$ cat config.mk
export PLATFORM = ihp-sg13g2
export DESIGN_NAME = fnd_clock_display
export DESIGN_NICKNAME = d
export VERILOG_FILES = /design/src/rtl/fnd_clock_display.sv
export SDC_FILE = /design/constraint.sdc
export NUM_CORES = 1
export LEC_CHECK = 0
export BUFFER_PORTS_ARGS = -buffer_cell sg13g2_buf_2
export CORE_MARGIN = 30
export CORE_UTILIZATION = 60
export DETAILED_ROUTE_END_ITERATION = 12
export PLACE_DENSITY_LB_ADDON = 0.08
export SYNTH_ARGS = -nofsm -noshare
export SYNTH_HDL_FRONTEND = slang
export SYNTH_SLANG_ARGS = --single-unit
$ cat constraint.sdc
create_clock -name iClk -period 5.69 [get_ports iClk]
set_input_delay 1.707 -clock iClk [delete_from_list [all_inputs] [get_ports iClk]]
set_output_delay 1.707 -clock iClk [all_outputs]
set_load 0.05 [all_outputs]
$ cat src/rtl/fnd_clock_display.sv
// Basys3 4-digit 7-segment driver for the clock block: scans the digits, converts the time fields
// to decimal, blinks the field being edited and flashes the colon dot once per second.
module fnd_clock_display #(
  parameter int unsigned P_SCAN_DIV    = 100000,
  parameter int unsigned P_BLINK_TICKS = 25
) (
  input  logic       iClk,
  input  logic       iRst,
  input  logic       iMode,
  input  logic [1:0] iSet,
  input  logic [6:0] iMsec,
  input  logic [5:0] iSec,
  input  logic [5:0] iMin,
  input  logic [4:0] iHour,
  input  logic       iMsec_Tick,
  output logic [3:0] oFnd_Com,
  output logic [7:0] oFnd_Data
);

  localparam int unsigned PresWidth  = (P_SCAN_DIV > 2) ? $clog2(P_SCAN_DIV) : 1;
  localparam int unsigned BlinkWidth = (P_BLINK_TICKS > 2) ? $clog2(P_BLINK_TICKS) : 1;
  localparam logic [PresWidth-1:0]  PresLast  = PresWidth'(P_SCAN_DIV - 1);
  localparam logic [BlinkWidth-1:0] BlinkLast = BlinkWidth'(P_BLINK_TICKS - 1);

  logic [PresWidth-1:0]  presc_q, presc_d;
  logic [1:0]            idx_q, idx_d;
  logic                  upd_q, upd_d;
  logic [BlinkWidth-1:0] blink_cnt_q, blink_cnt_d;
  logic                  phase_q, phase_d;
  logic [6:0]            snap_msec_q, snap_msec_d;
  logic [5:0]            snap_sec_q, snap_sec_d;
  logic [5:0]            snap_min_q, snap_min_d;
  logic [4:0]            snap_hour_q, snap_hour_d;
  logic                  snap_mode_q, snap_mode_d;
  logic [3:0]            com_q, com_d;
  logic [7:0]            data_q, data_d;

  logic       strobe;
  logic [6:0] field_val;
  logic [3:0] digit;
  logic [7:0] seg;
  logic       dp;
  logic       blank;

  function automatic logic [7:0] seg_code(input logic [3:0] d);
    logic [7:0] s;
    case (d)
      4'd0:    s = 8'hC0;
      4'd1:    s = 8'hF9;
      4'd2:    s = 8'hA4;
      4'd3:    s = 8'hB0;
      4'd4:    s = 8'h99;
      4'd5:    s = 8'h92;
      4'd6:    s = 8'h82;
      4'd7:    s = 8'hF8;
      4'd8:    s = 8'h80;
      4'd9:    s = 8'h90;
      default: s = 8'hFF;
    endcase
    return s;
  endfunction

  // Scan prescaler, digit index and frame-boundary snapshot.
  always_comb begin
    strobe      = (presc_q == PresLast);
    presc_d     = strobe ? '0 : presc_q + 1'b1;
    idx_d       = strobe ? idx_q + 2'd1 : idx_q;
    upd_d       = strobe;
    snap_msec_d = snap_msec_q;
    snap_sec_d  = snap_sec_q;
    snap_min_d  = snap_min_q;
    snap_hour_d = snap_hour_q;
    snap_mode_d = snap_mode_q;
    if (strobe && idx_q == 2'd3) begin
      snap_msec_d = iMsec;
      snap_sec_d  = iSec;
      snap_min_d  = iMin;
      snap_hour_d = iHour;
      snap_mode_d = iMode;
    end
  end

  // Blink timing; leaving iSet at zero parks the phase in the visible state.
  always_comb begin
    blink_cnt_d = blink_cnt_q;
    phase_d     = phase_q;
    if (iSet == 2'b00) begin
      blink_cnt_d = '0;
      phase_d     = 1'b1;
    end else if (iMsec_Tick) begin
      if (blink_cnt_q == BlinkLast) begin
        blink_cnt_d = '0;
        phase_d     = ~phase_q;
      end else begin
        blink_cnt_d = blink_cnt_q + 1'b1;
      end
    end
  end

  // Digit content for the current index; idx[1] picks the left field, idx[0] the tens digit.
  always_comb begin
    if (snap_mode_q) begin
      field_val = idx_q[1] ? {1'b0, snap_sec_q} : snap_msec_q;
    end else begin
      field_val = idx_q[1] ? {2'b00, snap_hour_q} : {1'b0, snap_min_q};
    end
    if (field_val > 7'd99) field_val = 7'd99;
    digit = idx_q[0] ? 4'(field_val / 7'd10) : 4'(field_val % 7'd10);
    seg   = seg_code(digit);
    dp    = (idx_q == 2'd2) && (snap_mode_q || (snap_msec_q < 7'd50));
    blank = !snap_mode_q && !phase_q &&
            ((iSet[1] && idx_q[1]) || (iSet == 2'b01 && !idx_q[1]));
    com_d  = ~(4'b0001 << idx_q);
    data_d = {~dp, blank ? 7'h7F : seg[6:0]};
  end

  always_ff @(posedge iClk or negedge iRst) begin
    if (!iRst) begin
      presc_q     <= '0;
      idx_q       <= 2'd0;
      upd_q       <= 1'b0;
      blink_cnt_q <= '0;
      phase_q     <= 1'b1;
      snap_msec_q <= '0;
      snap_sec_q  <= '0;
      snap_min_q  <= '0;
      snap_hour_q <= '0;
      snap_mode_q <= 1'b0;
      com_q       <= 4'b1111;
      data_q      <= 8'hFF;
    end else begin
      presc_q     <= presc_d;
      idx_q       <= idx_d;
      upd_q       <= upd_d;
      blink_cnt_q <= blink_cnt_d;
      phase_q     <= phase_d;
      snap_msec_q <= snap_msec_d;
      snap_sec_q  <= snap_sec_d;
      snap_min_q  <= snap_min_d;
      snap_hour_q <= snap_hour_d;
      snap_mode_q <= snap_mode_d;
      // Outputs follow the index one cycle late so they stay dark until the first strobe.
      if (upd_q) begin
        com_q  <= com_d;
        data_q <= data_d;
      end
    end
  end

  assign oFnd_Com  = com_q;
  assign oFnd_Data = data_q;

endmodule

# Word-level counts from Yosys, hierarchy flattened
# Memory sizes are Yosys's and may differ from the RTL's.
# Cells that the tools add are included.
[word_totals]
register_bits = 63
romBits = 112
in_bits = 30
output_inout_bits = 12
word_cells = 57
memories = 1
[op_classes]
addsub = 3
div = 2
magnitude_cmp = 2
n_eq_ne = 5
shifts = 1
muxes = 13
n_bitwise = 3
reduce_logical = 15
[mem_list]
columns = ["memory", "words", "width", "read_ports", "rd_ports_with_merged_regs", "wr", "line_no", "rtl"]
rows = [
  ["(no name shown)", 16, 7, 1, 0, 0, "47", "case (d)"],
]
[op_table]
columns = ["op", "n"]
rows = [
  ["$mux W7", 4],
  ["$add A17 B1 Y17 const B", 1],
  ["$eq A17 B17 Y1 const B", 1],
  ["$mux W17", 1],
  ["$mux W5", 3],
  ["$div A7 B4 Y7 const B", 1],
  ["$gt A7 B7 Y1 const B", 1],
  ["$lt A7 B6 Y1 const B", 1],
  ["$mod A7 B4 Y7 const B", 1],
  ["$logic_and A1 B1 Y1", 6],
  ["$mux W6", 1],
  ["$add A5 B1 Y5 const B", 1],
  ["$eq A5 B5 Y1 const B", 1],
  ["$eq A2 B2 Y1 const B", 2],
  ["$mux W4", 1],
  ["$not A4 Y4", 1],
  ["$reduce_bool A2 Y1", 2],
  ["$shl A1 B2 Y4 const A", 1],
  ["$logic_not A1 Y1", 3],
  ["$mux W1", 3],
  ["$add A2 B1 Y2 const B", 1],
  ["$eq A2 B1 Y1 const B", 1],
  ["$logic_not A2 Y1", 1],
  ["$logic_or A1 B1 Y1", 2],
  ["other kinds (2)", 3],
]

# Logic depth before layout (Yosys ltp)
# Gate-level depths: netlist (run 1).
# An unclocked memory read counts as a cell.
[depth]
depth_word = 8
ltp_mapped = 12
depth_no_buf = 9

# Worst setup path after synthesis (run 1)
# OpenSTA, ideal clock, no wires.
[synth_timing]
path_kind = "input port to flip-flop"
start = "in iSet[0]"
end = "reg data_q[0] (netlist: oFnd_Data[0])"
setup_ps = 121
t_arrival_ps = 2287
required_ps = 5569
path_slack_ps = 3282
path_stages = 7
path_buffers = 0
cell_sequence = "inv_1 > nor3_1 > a21oi_1 > nor3_1 > nand2b_1 > nor3_1 > or3_1"
[synth_between]
elab_chain_len = 5
[synth_rtl]
columns = ["item", "line_no", "rtl"]
rows = [
  ["start: declaration", "10", "input logic [1:0] iSet,"],
  ["$eq A2 B1 Y1", "112", "((iSet[1] && idx_q[1]) || (iSet == 2'b01 && !idx_q[1]));"],
  ["$logic_and A1 B1 Y1", "112", ""],
  ["$logic_or A1 B1 Y1", "112", ""],
  ["$logic_and A1 B1 Y1", "111", "blank = !snap_mode_q && !phase_q &&"],
  ["$mux W7", "114", "data_d = {~dp, blank ? 7'h7F : seg[6:0]};"],
  ["end signal: assignment", "145", "data_q <= data_d;"],
  ["end: declaration", "36", "logic [7:0] data_q, data_d;"],
]
# Every way passes these cells.
# A chain may end at the register's enable or synchronous reset.

==> flow_metrics.tcl, run 1 <==
set metrics [dict create \
    r2r_end "oFnd_Data[3]" \
    synth-seq-cells 63 \
    hp-class "flop to flop" \
    power.density_mw_per_mm2 139.1 \
    placed_cell_area_sq_mm 0.006467 \
    numCtsBuffers 17 \
    clock_skew_ps 6.040 \
    p_switching_uw 134.8 \
    worstHoldStart "presc_q[4]" \
    rows 26 \
    dp.final_hpwl_mm 7.731 \
    fmax_mhz 374.7 \
    post-route-period-util 0.4690 \
    fin_cells 400 \
    grt_pass1_wl_mm 16.01 \
    finalHoldViolCount 0 \
    diodes 0 \
    arrival_ps 2830 \
    fin_crit_ps 2669 \
    layout.nets 431 \
    start_kind "input pin" \
    cts_max_path_buffers 2 \
    die_w_microns 160.7 \
    syn_inst 332 \
    grt_pass1_vias 2667 \
    fp.dieH_microns 160.7 \
    total_power_uw 954.6 \
    rsz0062_at_grt "no" \
    ant_nets 0 \
    grt_max_degree 17 \
    drive_above_1_share 0.1475 \
    wl_metal2_mm 4.958 \
    postCtsHoldBufs 0 \
    fp.coreArea_sq_mm 0.009859 \
    ys_warn_count 1 \
    start_util 0.6170 \
    postCtsSetupRepairBufs 0 \
    detail_route.first_pass.iterations 4 \
    synth_top_cell_area_share 0.5073 \
    clk_latency_ps 340 \
    whs_endpoint "presc_q[4]" \
    p_clk_frac 0.347 \
    htreeDepth 4 \
    syn-num-nets 362 \
    r2r_start "idx_q[1]" \
    syn_to_final_growth_pct 12.82 \
    syn_avg_cell_area_sq_um 18.32 \
    violations "max-fanout violations" \
    path_class "input pin to async pin" \
    register_area_sq_mm 0.003086 \
    cts_tree "built" \
    worst_slack_ps 3021 \
    drc 0 \
    clk_pin_slew_ps 30 \
    fin_area_sq_mm 0.006864 \
    hold_slack_ps 283.3 \
    p_comb_frac 0.023 \
    drtIter0Drc 108 \
    multi_input_area_sq_mm 0.002714 \
    vias_per_cell 6.373 \
    die-area_sq_mm 0.02582 \
    grt_overflow 0 \
    critPathLaunch "iRst" \
    outcome "complete, but fails checks" \
    final_cell_mix "dfrbpq_1, buf_2, mux2_1" \
    final_common_cell "dfrbpq_1" \
    root_buffer "buf_4" \
    drv_slew 0 \
    grt_usage 0.05476 \
    setup_viol 0 \
    drv_cap 0 \
    fill_cells 462 \
    cp-end-kind "async pin" \
    taps 0 \
    route.vias.total 2549 \
    hold_depth 1 \
    synthesis.area_sq_mm 0.006084 \
    drv_fanout 1 \
    tightest_slew_ps 446.1 \
    fin_tns_setup_ps 0 \
    cts.sinks 63 \
    synth_area_leaders "dfrbpq_1, mux2_1, mux4_1" \
    io_buffers 41 \
    io_pins 42 \
    place_ws_ps 2654 \
    slew_headroom 0.8221 \
    reg2reg_depth 10 \
    antenna_found_initial 0 \
    fin_util 0.6962 \
    routabilityCongestion 0.5216 \
    cts_resized 0 \
    p_leak_nw 224.5 \
    ir_worst_vdd_v 0.001982 \
    sw_frac_of_total 0.1412 \
    finalWirelength_mm 9.918 \
    dp_cells 382 \
    routed-wl-metal4_microns 150 \
    avgRoutedWirePerCell_microns 24.80 \
    critPathRequiredTime_ps 5850 \
    intPower_uw 819.5 \
    path_max_fanout 8 \
    synth_top_cell_by_area "dfrbpq_1" \
    dr_wl_metal3_mm 4.810 \
    worst-r2r-setup-slack_ps 3220 \
    pwr-share-seq 0.629 \
    ys_seq_area_frac 0.5073 \
    ys_types 29 \
]
## routing by layer
| metal | up-vias | part of all wire | track usage |
|---|---|---|---|
| Metal1 | 1356 | - | - |
| Metal3 | 33 | 0.48 | 0.09632 |
| Metal2 | 1160 | 0.50 | 0.1251 |
| Metal5 | - | 0 | 0 |
| Metal4 | 0 | 0.015 | 0.0005190 |
## cell type report
cell class              instances  share of cell area
flip-flops and latches         63              0.4496
multi-input cells             232              0.3955
inverters                      25             0.02062
clock inverters                 1           0.0007930
clock buffers                  17             0.05710
repair buffers                 62             0.07639
## state kept, by name, indices dropped and copies added (netlist names)
name,count
snap_msec_q,7
snap_mode_q,1
idx_q,2
presc_q,17
snap_min_q,6
blink_cnt_q,5
snap_hour_q,5
phase_q,1
snap_sec_q,6
oFnd_Data,8
upd_q,1
oFnd_Com,4
## synthesized netlist by cell type (all sizes together)
master	number
a21o	9
a21oi	18
a221oi	12
a22oi	2
and2	7
and3	5
and4	3
buf	12
dfrbpq	63
inv	25
mux2	26
mux4	5
nand2	21
nand2b	11
nand3	13
nand3b	6
nand4	4
nor2	23
nor2b	6
nor3	10
nor4	4
o21ai	17
or2	4
or3	3
xnor2	12
xor2	11
## worst max-delay path, cell delays in order
cell and delay, ps:
buf_2 100, buf_1 210, buf_1 180, buf_1 170
buf_1 210, buf_1 250
## cell families after synthesis
family / Yosys count / synth area share
AO/OA/AOI/OAI: 58 / 0.1032
XOR/XNOR: 23 / 0.05488
buffers and inverters: 37 / 0.04653
flip-flops: 63 / 0.5073
multiplexers: 31 / 0.1089
AND/OR/NAND/NOR: 120 / 0.1792
## power by group through the flow
stage	registers [mW]	clock network (mW)	logic, mW
floorplan	0.606	0	0.00728
global placement	0.606	0	0.0217
detailed placement	0.606	0	0.0224
CTS	0.601	0.335	0.0225
global route	0.601	0.355	0.0251
finish	0.601	0.331	0.0223
## how the worst max path moves through the flow
stage               cells after the start        endpoint  slack (ps)
CTS                                     6  blink_cnt_q[2]        3000
finish                                  6  blink_cnt_q[2]        3020
global route                            6  blink_cnt_q[1]        2940
detailed placement                      6  blink_cnt_q[2]        2650
global placement                        6   snap_sec_q[5]        2710
floorplan                               7    oFnd_Data[0]        3280
Power figures use the tool's default switching activity.
==> run 2, diff against run 1 <==
--- a/config.mk
+++ b/config.mk
@@ -7,7 +7,7 @@
 export LEC_CHECK = 0
 export BUFFER_PORTS_ARGS = -buffer_cell sg13g2_buf_2
 export CORE_MARGIN = 30
-export CORE_UTILIZATION = 60
+export CORE_UTILIZATION = 53
 export DETAILED_ROUTE_END_ITERATION = 12
 export PLACE_DENSITY_LB_ADDON = 0.08
 export SYNTH_ARGS = -nofsm -noshare
==> constraint.sdc (replaced) <==
create_clock -name iClk -period 2.35 [get_ports iClk]
set_input_delay 0.705 -clock iClk [delete_from_list [all_inputs] [get_ports iClk]]
set_output_delay 0.705 -clock iClk [all_outputs]
set_load 0.05 [all_outputs]
==> run 2 against run 1 <==
  * The run still ends with max-fanout violations unresolved
  * First-iteration DRC count up 1.9%
  * Register-to-register slack got worse by 2900 ps
  * Clock-buffer cell count unchanged
  * Final area increased by 0.56%
  * Non-clock buffer count increased by 5
  * Critical path type is now flop to flop
==> flow_metrics.tcl, run 2 (synthesized netlist as in run 1, its figures left out) <==
set metrics [dict create \
    outcome "complete, but fails checks" \
    violations "max-fanout violations" \
    dr_wl_metal3_mm 4.863 \
    worst_slack_ps 301.4 \
    worst-r2r-setup-slack_ps 300 \
    routed-wl-metal4_microns 142 \
    critPathRequiredTime_ps 2570 \
    io_buffers 41 \
    grt_overflow 0 \
    cts_tree "built" \
    start_util 0.5394 \
    htreeDepth 4 \
    grt_pass1_wl_mm 16.71 \
    total_power_mw 2.316 \
    start_kind "flop" \
    root_buffer "buf_4" \
    numCtsBuffers 17 \
    avgRoutedWirePerCell_microns 25.87 \
    ant_nets 0 \
    tightest_slew_ps 307.2 \
    postCtsHoldBufs 0 \
    grt_usage 0.05259 \
    hp-class "flop to flop" \
    clock_skew_ps 4.736 \
    rows 28 \
    dp_cells 387 \
    clk_latency_ps 330 \
    dp.final_hpwl_mm 8.028 \
    cp-end-kind "flop" \
    post-route-period-util 0.8717 \
    final_cell_mix "dfrbpq_1, buf_2, mux2_1" \
    detail_route.first_pass.iterations 4 \
    grt_max_degree 17 \
    ir_worst_vdd_v 0.009308 \
    drc 0 \
    fin_cells 405 \
    drv_cap 0 \
    vias_per_cell 6.388 \
    rsz0062_at_grt "no" \
    arrival_ps 2260 \
    power.density_mw_per_mm2 335.6 \
    fin_crit_ps 2049 \
    drive_above_1_share 0.1481 \
    taps 0 \
    p_leak_nw 309.0 \
    routabilityCongestion 0.5041 \
    finalWirelength_mm 10.48 \
    grt_pass1_vias 2713 \
    antenna_found_initial 0 \
    fin_tns_setup_ps 0 \
    final_common_cell "dfrbpq_1" \
    die_w_microns 167.1 \
    finalHoldViolCount 0 \
    place_ws_ps 343.7 \
    drv_slew 0 \
    largest_reg_flops 17 \
    cts_resized 0 \
    fmax_mhz 488.1 \
    cts.sinks 63 \
    drtIter0Drc 110 \
    io_pins 42 \
    cts_max_path_buffers 2 \
    die-area_sq_mm 0.02794 \
    route.vias.total 2587 \
    postCtsSetupRepairBufs 0 \
    fp.coreArea_sq_mm 0.01128 \
    layout.nets 436 \
    slew_headroom 0.8775 \
    path_max_fanout 8 \
    diodes 0 \
    syn_to_final_growth_pct 13.45 \
    drv_fanout 1 \
    fp.dieH_microns 167.1 \
    clk_pin_slew_ps 30 \
    path_class "flop to flop" \
    wl_metal2_mm 5.469 \
    largest_register "presc_q" \
    hold_slack_ps 283.8 \
    setup_viol 0 \
    fill_cells 596 \
]
## run 2: cell count changes in the layout (fill, tap and decap cells not counted)
cell,previous run,this run
buf_1,21,25
buf_2,41,42
## run 2: cell type report
class | instances | area [sq um] | area share
repair buffers | 67 | 562.5 | 0.08149
multi-input cells | 232 | 2714 | 0.3933
flip-flops and latches | 63 | 3086 | 0.4472
inverters | 25 | 141.5 | 0.02050
clock buffers | 17 | 391.9 | 0.05678
clock inverters | 1 | 5.443 | 0.0007886
## run 2: final timing paths
kind                            start             end  cells after the start
max                          idx_q[1]    oFnd_Data[2]                      9
min                        presc_q[4]      presc_q[4]                      1
max reg2reg                  idx_q[1]    oFnd_Data[2]                      9
min reg2reg                presc_q[4]      presc_q[4]                      1
max in group asynchronous        iRst  snap_hour_q[4]                      4
min in group asynchronous        iRst      presc_q[6]                      1
## run 2: layer usage
layer	up-vias	track usage	share of wire
Metal5	-	0	0
Metal4	0	0	0.014
Metal3	36	0.08787	0.46
Metal2	1179	0.1266	0.52
Metal1	1372	-	-
## run 2: critical path, cell delays in order, from the launching register on
cell      delay, ps
dfrbpq_1        290
mux4_1          380
inv_4            60
mux2_1          170
a221oi_1        280
nor2_1          100
a221oi_1        250
buf_1           170
nand3b_1        110
a21o_1          130
## run 2: where the power goes
part	switching [mW]	internal, mW
Combinational	0.0316	0.0246
Clock	0.292	0.513
Sequential	0.00770	1.45
## run 2: per-stage QoR
step | util | cell area [sq um]
6_report | 0.6120 | 6902
5_1_grt | 0.6120 | 6902
4_1_cts | 0.6120 | 6902
3_5_place_dp | 0.5767 | 6505
3_3_place_gp | 0.5767 | 6505
2_1_floorplan | - | 6084
